### src/rtl/synapse_event_driver.sv
// Synapse event driver: buffers address-event spike IDs in a small FIFO, looks up each
// ID's signed-magnitude weight in a runtime-writable RAM and emits one synaptic event
// per cycle towards a LIF neuron through a three-stage pipeline.
module synapse_event_driver #(
    parameter int unsigned NUM_INPUTS   = 64,
    parameter int unsigned ID_WIDTH     = 6,
    parameter int unsigned WEIGHT_WIDTH = 8,
    parameter int unsigned FIFO_DEPTH   = 8
) (
    input  logic                            clk_i,
    input  logic                            rst_ni,
    input  logic                            enable_i,
    input  logic                            flush_i,
    input  logic                            s_spike_valid_i,
    input  logic [ID_WIDTH-1:0]             s_spike_id_i,
    output logic                            s_spike_ready_o,
    input  logic                            cfg_we_i,
    input  logic [ID_WIDTH-1:0]             cfg_addr_i,
    input  logic [WEIGHT_WIDTH:0]           cfg_wdata_i,
    output logic                            syn_valid_o,
    output logic [WEIGHT_WIDTH-1:0]         syn_weight_o,
    output logic                            syn_excitatory_o,
    output logic [$clog2(FIFO_DEPTH):0]     fifo_count_o,
    output logic                            busy_o,
    output logic [15:0]                     dropped_ids_o
);

    localparam int unsigned PtrW = $clog2(FIFO_DEPTH);
    localparam int unsigned CntW = PtrW + 1;

    logic [ID_WIDTH-1:0]     fifo_mem_q [FIFO_DEPTH];
    logic [PtrW-1:0]         wr_ptr_q, wr_ptr_d, rd_ptr_q, rd_ptr_d;
    logic [CntW-1:0]         count_q, count_d;
    logic                    full, empty, push, pop;
    logic [ID_WIDTH-1:0]     head_id;
    logic                    head_in_range;

    logic [WEIGHT_WIDTH:0]   ram_q [NUM_INPUTS];
    logic [WEIGHT_WIDTH:0]   ram_rdata;

    logic                    s1_valid_q, s1_valid_d;
    logic [WEIGHT_WIDTH:0]   s1_word_q, s1_word_d;
    logic                    s2_valid_q, s2_valid_d;
    logic [WEIGHT_WIDTH-1:0] s2_weight_q, s2_weight_d;
    logic                    s2_exc_q, s2_exc_d;
    logic [15:0]             dropped_q, dropped_d;

    // FIFO status, handshakes and the stage-0 RAM read address.
    always_comb begin
        full          = (count_q == CntW'(FIFO_DEPTH));
        empty         = (count_q == '0);
        // A push coinciding with flush is discarded.
        push          = s_spike_valid_i && !full && !flush_i;
        pop           = enable_i && !empty && !flush_i;
        head_id       = fifo_mem_q[rd_ptr_q];
        head_in_range = (32'(head_id) < NUM_INPUTS);
        ram_rdata     = head_in_range ? ram_q[head_id] : '0;
    end

    // FIFO pointer and occupancy next-state; pointers wrap because depth is a power of two.
    always_comb begin
        wr_ptr_d = wr_ptr_q;
        rd_ptr_d = rd_ptr_q;
        count_d  = count_q;
        if (flush_i) begin
            wr_ptr_d = '0;
            rd_ptr_d = '0;
            count_d  = '0;
        end else begin
            if (push) wr_ptr_d = wr_ptr_q + 1'b1;
            if (pop)  rd_ptr_d = rd_ptr_q + 1'b1;
            case ({push, pop})
                2'b10:   count_d = count_q + 1'b1;
                2'b01:   count_d = count_q - 1'b1;
                default: count_d = count_q;
            endcase
        end
    end

    // Pipeline next-state: stages hold while disabled, flush clears the valids only.
    always_comb begin
        s1_valid_d  = s1_valid_q;
        s1_word_d   = s1_word_q;
        s2_valid_d  = s2_valid_q;
        s2_weight_d = s2_weight_q;
        s2_exc_d    = s2_exc_q;
        dropped_d   = dropped_q;
        if (flush_i) begin
            s1_valid_d = 1'b0;
            s2_valid_d = 1'b0;
        end else if (enable_i) begin
            s1_valid_d = pop && head_in_range;
            s1_word_d  = ram_rdata;
            // Zero-magnitude weights update the data outputs but never raise syn_valid.
            s2_valid_d = s1_valid_q && (s1_word_q[WEIGHT_WIDTH-1:0] != '0);
            if (s1_valid_q) begin
                s2_weight_d = s1_word_q[WEIGHT_WIDTH-1:0];
                s2_exc_d    = s1_word_q[WEIGHT_WIDTH];
            end
            if (pop && !head_in_range && (dropped_q != 16'hFFFF)) begin
                dropped_d = dropped_q + 16'd1;
            end
        end
    end

    // Control state registers.
    always_ff @(posedge clk_i or negedge rst_ni) begin
        if (!rst_ni) begin
            wr_ptr_q    <= '0;
            rd_ptr_q    <= '0;
            count_q     <= '0;
            s1_valid_q  <= 1'b0;
            s1_word_q   <= '0;
            s2_valid_q  <= 1'b0;
            s2_weight_q <= '0;
            s2_exc_q    <= 1'b0;
            dropped_q   <= '0;
        end else begin
            wr_ptr_q    <= wr_ptr_d;
            rd_ptr_q    <= rd_ptr_d;
            count_q     <= count_d;
            s1_valid_q  <= s1_valid_d;
            s1_word_q   <= s1_word_d;
            s2_valid_q  <= s2_valid_d;
            s2_weight_q <= s2_weight_d;
            s2_exc_q    <= s2_exc_d;
            dropped_q   <= dropped_d;
        end
    end

    // FIFO storage; contents need no reset since occupancy gates every read.
    always_ff @(posedge clk_i) begin
        if (push) fifo_mem_q[wr_ptr_q] <= s_spike_id_i;
    end

    // Weight RAM: synchronous write, read-first because stage 1 samples the old word.
    always_ff @(posedge clk_i) begin
        if (cfg_we_i && (32'(cfg_addr_i) < NUM_INPUTS)) ram_q[cfg_addr_i] <= cfg_wdata_i;
    end

    // Outputs derived from registered state.
    always_comb begin
        s_spike_ready_o  = !full;
        syn_valid_o      = s2_valid_q && enable_i && !flush_i;
        syn_weight_o     = s2_weight_q;
        syn_excitatory_o = s2_exc_q;
        fifo_count_o     = count_q;
        busy_o           = !empty || s1_valid_q || s2_valid_q;
        dropped_ids_o    = dropped_q;
    end

endmodule

### config.mk
export PLATFORM = ihp-sg13g2
export DESIGN_NAME = synapse_event_driver
export DESIGN_NICKNAME = d
export VERILOG_FILES = /design/src/rtl/synapse_event_driver.sv
export SDC_FILE = /design/constraint.sdc
export NUM_CORES = 1
export LEC_CHECK = 0
export ABC_AREA = 1
export BUFFER_PORTS_ARGS = -buffer_cell sg13g2_buf_1
export CAP_MARGIN = 15
export CORE_MARGIN = 24
export CORE_UTILIZATION = 45
export DETAILED_ROUTE_END_ITERATION = 10
export PLACE_DENSITY_LB_ADDON = 0.12
export REMOVE_ABC_BUFFERS = 1
export SETUP_SLACK_MARGIN = 0.3
export SLEW_MARGIN = 20
export SYNTH_ARGS = -nofsm -noshare
export SYNTH_HDL_FRONTEND = slang
export SYNTH_SLANG_ARGS = --single-unit
### constraint.sdc
create_clock -name clk_i -period 4.02 [get_ports clk_i]
set_input_delay 0.402 -clock clk_i [delete_from_list [all_inputs] [get_ports clk_i]]
set_output_delay 0.402 -clock clk_i [all_outputs]
set_load 0.01 [all_outputs]
After elaboration in Yosys (flattened, before gate mapping)

Memory sizes are Yosys's and may differ from the RTL's. A register that Yosys moved wholly into a read port is not among the register bits.
Cells that the tools add are included.

Flip-flop bits (word level): 21
Word-level logic and storage cells: 52
Output and inout port bits: 32
Bits in writable memories: 624
Memories: 2
Input bits: 27

Bitwise operators: 1
Reduce and logical (&&, ||, !) cells: 21
Add/sub/neg operators: 4
Muxes and demuxes: 14
Eq/ne operators: 3

Memory list:

| name       | words | width | rd ports | clocked after memory_dff | wr ports | RTL line | source |
|---|---|---|---|---|---|---|---|
| ram_q      | 64    | 9     | 1        | 1                        | 1        | 38       | `logic [WEIGHT_WIDTH:0] ram_q [NUM_INPUTS];` |
| fifo_mem_q | 8     | 6     | 1        | 0                        | 1        | 31       | `logic [ID_WIDTH-1:0] fifo_mem_q [FIFO_DEPTH];` |

Operator list:

| operator                                                              | count |
|---|---|
| 3-bit two-way mux                                                     | 4 |
| 1-bit two-way mux                                                     | 8 |
| 4-bit case mux with 2 select lines                                    | 1 |
| 8-bit nonzero test                                                    | 1 |
| 1-bit logical AND                                                     | 7 |
| 3-bit by 1-bit adder with 3-bit output, second input constant         | 2 |
| 2-bit nonzero test                                                    | 3 |
| 4-bit by 1-bit adder with 4-bit output, second input constant         | 1 |
| 4-bit equality test, second input constant                            | 1 |
| 1-bit logical NOT                                                     | 4 |
| 4-bit logical NOT                                                     | 1 |
| 4-bit two-way mux                                                     | 1 |
| 4-bit by 1-bit subtractor with 4-bit output, second input constant    | 1 |
| 3-bit AND reduction                                                   | 1 |
| 3-bit nonzero test                                                    | 1 |
| 2-bit by 1-bit equality test with 1-bit output, second input constant | 1 |
| 2-bit equality test, second input constant                            | 1 |
| 1-bit logical OR                                                      | 2 |
| 2-bit AND reduction                                                   | 1 |
| 1-bit inverter                                                        | 1 |

Depth between registers and ports, before layout

Gate-level depths: netlist of the first run.

Depth in word-level cells: 7
Mapped depth: 21
Gate-level depth less buffers: 17

Worst setup path after synthesis of the first run

OpenSTA, ideal clock, no wires.

Path kind: reg2reg
Start: reg rd_ptr_q[0]
End: reg s1_word_q[6], read port of ram_q
Path buffers: 7
Required time: 3.903 ns
Cell stages (with the launch flop): 21
Clock period less this slack: 1.548 ns
Setup time: 0.117 ns
Arrival time: 1.430 ns
Slack: 2.472 ns
Cell sequence: dfrbpq_1 buf_16 inv_8 buf_16 nand3_1 nor2b_2 nand2_2 buf_8 nand2_2 buf_8 inv_8 buf_16 buf_16 buf_16 nand3_1 nand3_1 nand3_1 nand3_1 nand3_1 nand3_1 nand2_1

Cells in the longest elaborated chain, start to end: 1

Ends and longest elaborated chain:

| element                  | RTL line | source |
|---|---|---|
| start: declaration       | 32       | `logic [PtrW-1:0] wr_ptr_q, wr_ptr_d, rd_ptr_q, rd_ptr_d;` |
| start signal: assignment | 120      | `rd_ptr_q <= rd_ptr_d;` |
| memory read 8 x 6 bit    | --       |  |
| end: declaration         | 42       | `logic [WEIGHT_WIDTH:0] s1_word_q, s1_word_d;` |

No other way between the ends.
A chain may end at the register's enable or synchronous reset.

Worst setup path in the final report of the first run

Start: reg rd_ptr_q[0]
End: reg s1_word_q[3], read port of ram_q

Same word-level chain as after synthesis.

==> flow_summary.json, run 1 <==
{
  "clk_latency_ns": 0.35,
  "ys_ff_latch": 654,
  "status": "complete, but fails checks",
  "num_antenna_cells": 0,
  "vias": 27170,
  "final_nets": 4671,
  "grt_pass1_vias": 27730,
  "finalHoldViolations": 0,
  "fp.coreArea_um2": 132900,
  "setup_viol": 0,
  "htreeDepth": 4,
  "synth.area.top_cells": "dfrbpq_1 53%, nand2_1 11%, o21ai_1 9.7%",
  "finish.utilization_pct": 51.97,
  "synth_compound_area_share_pct": 10.67,
  "power.density_nw_per_um2": 334.4,
  "post-cts-setup-buffers": 0,
  "cp.required_ns": 4.25,
  "sw_frac_of_total_pct": 29.34,
  "seqCellArea_um2": 32040,
  "dr_wl_metal4_um": 2861,
  "post-route-period-util_pct": 73.19,
  "post-route-drc-count": 0,
  "synth.distinct_cells": 35,
  "drive_above_1_share_pct": 3.393,
  "syn_inst": 3800,
  "synth_top_area_share_pct": 52.96,
  "yosys.area_share.simple_pct": 27.29,
  "ant_nets": 0,
  "clockRootBuffer": "buf_16",
  "rows": 96,
  "fin_hold_ws_ns": 0.2821,
  "synth_comb_area_leader": "simple AND/OR/NAND/NOR gates",
  "ys.flop_type": "dfrbpq_1",
  "maxSlewHeadroom_pct": 62.18,
  "antenna_found_initial": 0,
  "wirelength_um": 134300,
  "cts-resized-gates": 0,
  "clkTransAtPathRegs_ns": 0.03,
  "grt-ovfl-total": 0,
  "portBuffers": 42,
  "viasPerCell": 5.834,
  "drv_fanout": 1,
  "die_w_um": 414.7,
  "yosys.area.top_type": "dfrbpq_1",
  "initial_core_util_pct": 45.52,
  "worst_setup_path_start_kind": "register",
  "syn_to_final_growth_pct": 14.16,
  "max_freq_ghz": 0.3399,
  "final_common_cell": "nand2_1",
  "tap_cells": 0,
  "gp_congestion": 0.5207,
  "rsz0062_at_grt": "false",
  "hold_path.class": "reg -> reg",
  "cts_made_buffers": 99,
  "avgRoutedWirePerCell_um": 28.84,
  "mostFrequentLayoutCells": "918 x nand2_1, 654 x dfrbpq_1, 648 x o21ai_1",
  "violations": "max-fanout violations",
  "multi_input_area_um2": 23120,
  "cp-end-kind": "register",
  "power_switching_mw": 6.777,
  "synthXorXnorAreaFrac_pct": 0.07197,
  "p_int_mw": 16.32,
  "fillerInstances": 7655,
  "ys_warn_count": 1,
  "die_area_um2": 172000,
  "syn_area_per_cell_um2": 15.92,
  "yosysSeqAreaShare_pct": 52.96,
  "grt.total_usage_pct": 10.07,
  "dr.first_iter.drc_count": 1246,
  "clock_skew_ns": 0.009531,
  "fin_crit_ns": 2.942,
  "dp_hpwl_um": 103400,
  "cap_violations": 0,
  "path_class": "reg -> reg",
  "cts_tree": "done",
  "pre_cts_ws_ns": 1.077,
  "combPwrFrac_pct": 28.1,
  "cp.arrival_ns": 3.17,
  "p_clk_share_pct": 26.5,
  "grt_max_degree": 17,
  "cts_max_path_buffers": 3,
  "ctsHoldBuffers": 0,
  "die_y_um": 414.7,
  "critPathMaxFanout": 8,
  "setup_ws_ns": 1.078,
  "fin_cells": 4657,
  "synth_mux_area_share_pct": 0.1799,
  "worst_slew_pin_slew_ns": 0.9483,
  "synth.cell_area_um2": 60500,
  "cts_num_sinks": 654,
  "ir_worst_vdd_v": 0.01201,
  "power_frac_seq_pct": 45.4,
  "p_leak_nw": 4317,
  "metal2_length_um": 64950,
  "wl_metal3_um": 66420,
  "grt_pass1_wl_um": 200900,
  "pin_count": 59,
  "slew_violations": 0,
  "first_pass_iters": 5,
  "dp_cells": 4543
}
==> cells in the mapped netlist, drive strengths merged (2+ instances only) <==
master / n
nor2b: 6
a221oi: 6
inv: 64
mux2: 6
nor3: 17
nand4: 2
nor2: 36
a21oi: 52
nand3: 605
o21ai: 648
buf: 403
xnor2: 3
nand3b: 103
dfrbpq: 654
and2: 2
nand2: 930
nand2b: 259
==> metrics by stage <==
step / power, mW / TNS [ns] / area, um^2
final: 23.10 / 0 / 69070
after global routing: 24.23 / 0 / 69070
after CTS: 23.12 / 0 / 69070
after detailed placement: 16.98 / 0 / 63940
after global placement: 16.96 / 0 / 63940
after floorplan: 14.65 / -9.530 / 60230
==> final cells by class <==
type                            count  area share (%)
Clock buffer                      113           7.421
Clock inverter                      1         0.01051
Inverter                           64          0.6226
Multi-Input combinational cell   2677           33.47
Sequential cell                   654           46.39
Tie cell                          640           6.725
Timing Repair Buffer              508           5.362
==> layer usage <==
metal | vias up | global-route usage (%) | part of all wire [%]
Metal3 | 385 | 18.21 | 49
Metal4 | 8 | 0.1413 | 2.1
Metal5 | - | 0 | 0.036
Metal1 | 14220 | - | -
Metal2 | 12560 | 22.27 | 48
==> state kept, by name, summed over array words and instances, names as in the netlist <==
name,flops
ram_q,576
fifo_mem_q,48
s1_word_q,9
syn_weight_o,8
fifo_count_o,4
rd_ptr_q,3
wr_ptr_q,3
s1_valid_q,1
s2_valid_q,1
syn_excitatory_o,1
==> worst max-delay path, cell delays in order, from the launching register on <==
cell      delay (ns)
dfrbpq_1        0.23
buf_2           0.18
inv_8           0.05
buf_1           0.12
nand2b_1        0.06
nand3_1         0.09
nand2_2         0.16
nand2_2         0.30
inv_8           0.10
buf_1           0.28
buf_1           0.24
buf_1           0.18
nand3_1         0.12
nand3_1         0.09
nand3_1         0.13
nand3_1         0.12
nand3_1         0.20
nand3_1         0.09
nand2_1         0.05
==> kinds of logic (layout without fill, tap and decap cells) <==
| family | after synthesis | count (layout) |
|---|---|---|
| and+or+nand+nor | 1961 | 1961 |
| xor gates and xnor gates | 3 | 3 |
| AOI/OAI and AO/OA | 707 | 707 |
| other | 2 | 640 |
| DFF | 654 | 654 |
| buffers and inverters | 467 | 686 |
| muxes | 6 | 6 |
==> worst paths after layout <==
kind / startpoint / endpoint / slack (ns) / depth (start not counted)
max: rd_ptr_q[0] / s1_word_q[3] / 1.08 / 18
min: ram_q[52][8] / ram_q[52][8] / 0.28 / 2
min in group asynchronous: rst_ni / syn_weight_o[2] / 0.31 / 1
max reg2reg: rd_ptr_q[0] / s1_word_q[3] / 1.08 / 18
min reg2reg: ram_q[52][8] / ram_q[52][8] / 0.28 / 2
max in group asynchronous: rst_ni / rd_ptr_q[0] / 2.83 / 4
==> power groups by stage <==
| stage | Clock [mW] | Combinational [mW] | Sequential (mW) |
|---|---|---|---|
| final | 6.13 | 6.48 | 10.5 |
| after global routing | 6.41 | 7.26 | 10.6 |
| after CTS | 6.16 | 6.46 | 10.5 |
| after detailed placement | 0 | 6.43 | 10.6 |
| after global placement | 0 | 6.41 | 10.6 |
| after floorplan | 0 | 4.23 | 10.4 |
No activity file was read; power rests on OpenSTA's default activity.
==> run 2: changes to the inputs <==
clock period = 3 ns   (was 4.02 ns; I/O delays follow)
==> run 2 against run 1 <==
Against the previous run: the flow still finishes with violations (max-fanout violations); setup slack lost 0.56 ns; cell area grew 0.71%; clock skew grew 0.0076 ns; count of clock-buffer cells in the layout is the same; wire length grew 1.6%.
==> flow_summary.json, run 2 (synthesized netlist as in run 1, its figures left out) <==
{
  "cts_made_buffers": 99,
  "grt_max_degree": 17,
  "syn_to_final_growth_pct": 14.97,
  "hold_depth": 4,
  "pin_count": 59,
  "cap_violations": 0,
  "mostFrequentLayoutCells": "918 x nand2_1, 653 x dfrbpq_1, 648 x o21ai_1",
  "clockRootBuffer": "buf_16",
  "sw_frac_of_total_pct": 29.15,
  "final_nets": 4710,
  "clock_skew_ns": 0.01713,
  "combPwrFrac_pct": 28.7,
  "path_class": "reg -> reg",
  "antenna_found_initial": 0,
  "fp.coreArea_um2": 132900,
  "power_mw": 31.25,
  "cp-end-kind": "register",
  "reg.largest.list": "ram_q (576), fifo_mem_q (48), s1_word_q (9)",
  "die_area_um2": 172000,
  "critPathMaxFanout": 8,
  "power.density_nw_per_um2": 449.3,
  "setup_viol": 0,
  "die_y_um": 414.7,
  "fillerInstances": 7561,
  "fin_crit_ns": 2.486,
  "slew_violations": 0,
  "viasPerCell": 5.830,
  "status": "complete, but fails checks",
  "post-route-period-util_pct": 82.88,
  "power_frac_seq_pct": 45.1,
  "grt-ovfl-total": 0,
  "ant_nets": 0,
  "largest_register": "ram_q",
  "finish.utilization_pct": 52.34,
  "multi_input_area_um2": 23120,
  "cts_num_sinks": 654,
  "grt_pass1_vias": 27510,
  "power_switching_mw": 9.110,
  "clk_latency_ns": 0.35,
  "drive_above_1_share_pct": 4.323,
  "die_w_um": 414.7,
  "p_leak_nw": 4316,
  "grt.total_usage_pct": 10.16,
  "avgRoutedWirePerCell_um": 29.07,
  "ctsHoldBuffers": 0,
  "worst_setup_path_start_kind": "register",
  "max_freq_ghz": 0.4022,
  "cp.arrival_ns": 2.71,
  "htreeDepth": 4,
  "worst_slew_pin_slew_ns": 0.8715,
  "cp.required_ns": 3.23,
  "initial_core_util_pct": 45.52,
  "violations": "max-fanout violations",
  "portBuffers": 42,
  "reg2reg_depth": 18,
  "wirelength_um": 136500,
  "rows": 96,
  "drv_fanout": 1,
  "seqCellArea_um2": 32040,
  "maxSlewHeadroom_pct": 65.24,
  "tns_ns": 0,
  "first_pass_iters": 6,
  "post-route-drc-count": 0,
  "final_common_cell": "nand2_1",
  "dr.first_iter.drc_count": 1457,
  "largest_reg_flops": 576,
  "clkTransAtPathRegs_ns": 0.02,
  "finalHoldViolations": 0,
  "r2r_setup_slack_ns": 0.51,
  "vias": 27380,
  "cts_tree": "done",
  "p_int_mw": 22.13,
  "grt_pass1_wl_um": 201100,
  "dp_hpwl_um": 104200,
  "hold_path.class": "in -> reg",
  "tap_cells": 0,
  "rsz0062_at_grt": "false",
  "gp_congestion": 0.4978,
  "ir_worst_vdd_v": 0.02343,
  "p_clk_share_pct": 26.3,
  "cts_max_path_buffers": 3,
  "num_antenna_cells": 0
}
-- run 2: repair_timing --
item                                    CTS  global route
endpoints found under the setup margin    1             9
resized for setup                         0             3
setup buffers                             3             5
pin swaps                                 1             1
-- run 2: per-layer routing --
layer	vias up	track usage [%]	routed length, um
Metal1	14300	-	-
Metal2	12600	23.22	67560
Metal3	467	17.80	65600
Metal4	9	0.09256	3261
Metal5	-	0	84
-- run 2: power groups by stage --
stage / Combinational, mW / Sequential (mW) / Clock [mW]
CTS: 8.84 / 14.1 / 8.26
global placement: 8.74 / 14.2 / 0
floorplan: 5.67 / 14.0 / 0
detailed placement: 8.77 / 14.2 / 0
finish: 8.95 / 14.1 / 8.20
global route: 9.91 / 14.2 / 8.58
-- run 2: final timing paths --
path / endpoint / start
worst max-delay path: s1_word_q[3] / rd_ptr_q[1]
worst min-delay path: s1_valid_q / enable_i
worst max register to register: s1_word_q[3] / rd_ptr_q[1]
worst min register to register: ram_q[54][0] / ram_q[54][0]
max in group asynchronous: fifo_count_o[3] / rst_ni
min in group asynchronous: syn_weight_o[2] / rst_ni
-- run 2: worst max-delay path: stages (launching register included) --
cell and delay, ns:
dfrbpq_1 0.25, inv_4 0.06, nor2_2 0.11, buf_1 0.17
a21oi_1 0.09, nand3_1 0.05, buf_4 0.11, nand2_2 0.11
inv_2 0.15, buf_2 0.21, buf_2 0.20, buf_1 0.21
nand3_1 0.15, nand3_1 0.07, nand3_1 0.13, nand2_1 0.06
nand2_1 0.11, nand3_1 0.06, nand2_1 0.05
-- run 2: through the flow --
step	instance area, um^2	worst slack [ns]	std cells	hold slack [ns]
after floorplan	60230	-2.087	4035	0.2655
after global placement	64320	0.3268	4574	0.2750
after detailed placement	64320	0.3218	4574	0.2786
after CTS	69490	0.3780	4691	0.1114
after global routing	69560	0.3145	4696	0.1374
final	69560	0.5136	4696	0.2044
-- run 2: final cells by class --
type	count	area share, %
flip-flops and latches	654	46.06
multi-input cells	2677	33.24
clock buffers	113	7.369
tie cells	640	6.678
repair buffers	547	6.026
inverters	64	0.6182
clock inverters	1	0.01043
==> run 3: changes to the inputs <==
clock period = 2.3 ns   (was 3 ns; I/O delays follow)
==> run 3 against run 2 <==
Against the previous run: the flow still finishes with violations (max-fanout violations); power is 38% higher; hold slack worse by 0.077 ns; cell area is 3.9% higher; core utilization is 2.0 points higher; setup slack worse by 0.33 ns; final cell count is 2.7% higher; count of clock-buffer cells in the layout stayed put; first-iteration DRC count is 1.4% lower; sequential share of layout area is 1.7 points lower; combinational power is 58% higher; fmax is 18% higher.
==> flow_summary.json, run 3 (synthesized netlist as in run 1, its figures left out) <==
{
  "reg2reg_depth": 21,
  "die_area_um2": 172000,
  "num_antenna_cells": 0,
  "clk_latency_ns": 0.35,
  "finish.utilization_pct": 54.37,
  "first_pass_iters": 5,
  "dp_cells": 4676,
  "worst_slew_pin_slew_ns": 0.5519,
  "p_int_mw": 30.92,
  "wirelength_um": 135600,
  "startpoint": "rd_ptr_q[0]",
  "grt-busiest-layer": "Metal2",
  "largest_reg_flops": 576,
  "grtUsagemetal2_pct": 22.55,
  "post-route-drc-count": 0,
  "finalHoldViolations": 0,
  "dr.first_iter.drc_count": 1437,
  "r2r_setup_slack_ns": 0.19,
  "clockRootBuffer": "buf_16",
  "avgRoutedWirePerCell_um": 28.12,
  "metal2_length_um": 65540,
  "drv_fanout": 1,
  "dp_hpwl_um": 103600,
  "vias": 27900,
  "final_nets": 4836,
  "path_common_cell": "nand3_1",
  "grt.total_usage_pct": 10.11,
  "cts_tree": "done",
  "ant_nets": 0,
  "grt-ovfl-total": 0,
  "max_freq_ghz": 0.4734,
  "path_class": "reg -> reg",
  "crit_chain": "buf_8 -> buf_8 -> nor2_2 -> nor2_2 -> nand2_2 -> nand3_1 -> buf_4 -> nand2_2 -> buf_8 -> buf_16 -> buf_16 -> buf_8 -> nand2_1 -> nand3_1 -> nand3_1 -> nand3_1 -> nand3_1 -> nand3_1 -> buf_4 -> nand3_1 -> nand2_1",
  "fin_cells": 4822,
  "cp.required_ns": 2.53,
  "violations": "max-fanout violations",
  "critPathMaxFanout": 8,
  "power.density_nw_per_um2": 597.4,
  "cts_num_sinks": 654,
  "syn_to_final_growth_pct": 19.44,
  "p_clk_share_pct": 24.8,
  "post-route-period-util_pct": 91.84,
  "portBuffers": 42,
  "grt_max_degree": 17,
  "worst_setup_path_start_kind": "register",
  "cpPeakStageDelay_ns": 0.22,
  "sw_frac_of_total_pct": 28.35,
  "cp-end-kind": "register",
  "ir_worst_vdd_v": 0.03006,
  "power_mw": 43.16,
  "cp.arrival_ns": 2.35,
  "antenna_found_initial": 0,
  "pin_count": 59,
  "die_y_um": 414.7,
  "gr-usage-metal4_pct": 0.1583,
  "fp.coreArea_um2": 132900,
  "clock_skew_ns": 0.01105,
  "hold_path.class": "in -> reg",
  "tns_ns": 0,
  "r2r_end": "s1_word_q[6]",
  "grtUsagemetal3_pct": 18.10,
  "largest_register": "ram_q",
  "power_frac_seq_pct": 42.5,
  "combPwrFrac_pct": 32.7,
  "dr_wl_metal4_um": 3861,
  "tap_cells": 0,
  "clkTransAtPathRegs_ns": 0.03,
  "setup_viol": 0,
  "drive_above_1_share_pct": 8.440,
  "fin_crit_ns": 2.112,
  "cp_slowest_cell": "nand3_1",
  "cts_max_path_buffers": 3,
  "viasPerCell": 5.785,
  "cap_violations": 0,
  "fin_hold_ws_ns": 0.1273,
  "htreeDepth": 4,
  "crit_end": "s1_word_q[6]",
  "p_leak_nw": 4196,
  "power_switching_mw": 12.24,
  "grt_pass1_vias": 27830,
  "wl_metal3_um": 66160,
  "status": "complete, but fails checks",
  "rows": 96,
  "die_w_um": 414.7,
  "slew_violations": 0,
  "ctsHoldBuffers": 0,
  "grt_pass1_wl_um": 201000,
  "gp_congestion": 0.4995,
  "cts_made_buffers": 99,
  "mostFrequentLayoutCells": "905 x nand2_1, 651 x dfrbpq_1, 648 x o21ai_1",
  "reg.largest.list": "ram_q (576), fifo_mem_q (48), s1_word_q (9)",
  "maxSlewHeadroom_pct": 77.99,
  "initial_core_util_pct": 45.52,
  "rr_startpoint": "rd_ptr_q[0]",
  "final_common_cell": "nand2_1",
  "rsz0062_at_grt": "true"
}
==> run 3: cell types whose count changed in the layout (fill, tap and decap cells not counted), moves of 3 or more <==
cell,before,now
a21oi_2,1,4
buf_4,7,54
a21oi_1,51,48
nor2_1,29,25
nand2_2,12,25
buf_16,113,125
buf_8,6,52
nor2_2,7,11
buf_2,40,117
nand2_1,918,905
buf_1,494,438
==> run 3: per-layer routing <==
layer | vias to the layer above | share of wire (%)
Metal2 | 12840 | 48
Metal3 | 490 | 49
Metal4 | 4 | 2.8
Metal1 | 14560 | -
Metal5 | - | 0.017
==> run 3: final cells by class <==
type,instances,area [um^2]
Inverter,64,446.3
Tie cell,640,4645
Timing Repair Buffer,673,6795
Clock inverter,1,7.258
Multi-Input combinational cell,2677,23200
Clock buffer,113,5126
Fill cell,7447,60640
Sequential cell,654,32040
==> run 3: how the worst min path moves through the flow <==
stage | depth (start not counted) | slack, ns | to | startpoint
after global placement | 2 | 0.27 | ram_q[41][6] | ram_q[41][6]
after floorplan | 2 | 0.27 | fifo_mem_q[0][2] | fifo_mem_q[0][2]
final | 4 | 0.13 | s1_valid_q | enable_i
after CTS | 4 | 0.04 | s2_valid_q | enable_i
after global routing | 1 | 0.08 | syn_weight_o[5] | rst_ni
after detailed placement | 2 | 0.28 | ram_q[1][4] | ram_q[1][4]
==> run 3: power by group through the flow <==
stage	Clock, mW	Combinational (mW)	Sequential, mW
2_1_floorplan	0	7.40	18.2
3_3_place_gp	0	12.9	18.5
3_5_place_dp	0	12.9	18.5
4_1_cts	10.8	13.6	18.3
5_1_grt	11.2	15.4	18.5
6_report	10.7	14.1	18.3
==> run 3: critical path: cells and delay by family, from the launching register on <==
family / cells / cell delay (ns)
buffers and inverters: 8 / 0.76
flip-flops: 1 / 0.20
AND/OR/NAND/NOR: 13 / 1.04
==> run 3: metrics by stage <==
| step | instance area [um^2] | setup slack [ns] |
|---|---|---|
| after global routing | 72260 | 0.1006 |
| after CTS | 71770 | 0.2395 |
| after detailed placement | 66030 | 0.0003231 |
| after floorplan | 60230 | -2.787 |
| final | 72260 | 0.1877 |
| after global placement | 66030 | 0.05063 |
==> run 3: what timing repair did <==
| item | CTS | global route |
|---|---|---|
| setup buffers | 16 | 16 |
| pin swaps | 43 | 60 |
| endpoints found under the setup margin | 9 | 9 |
| gates resized for setup | 71 | 60 |
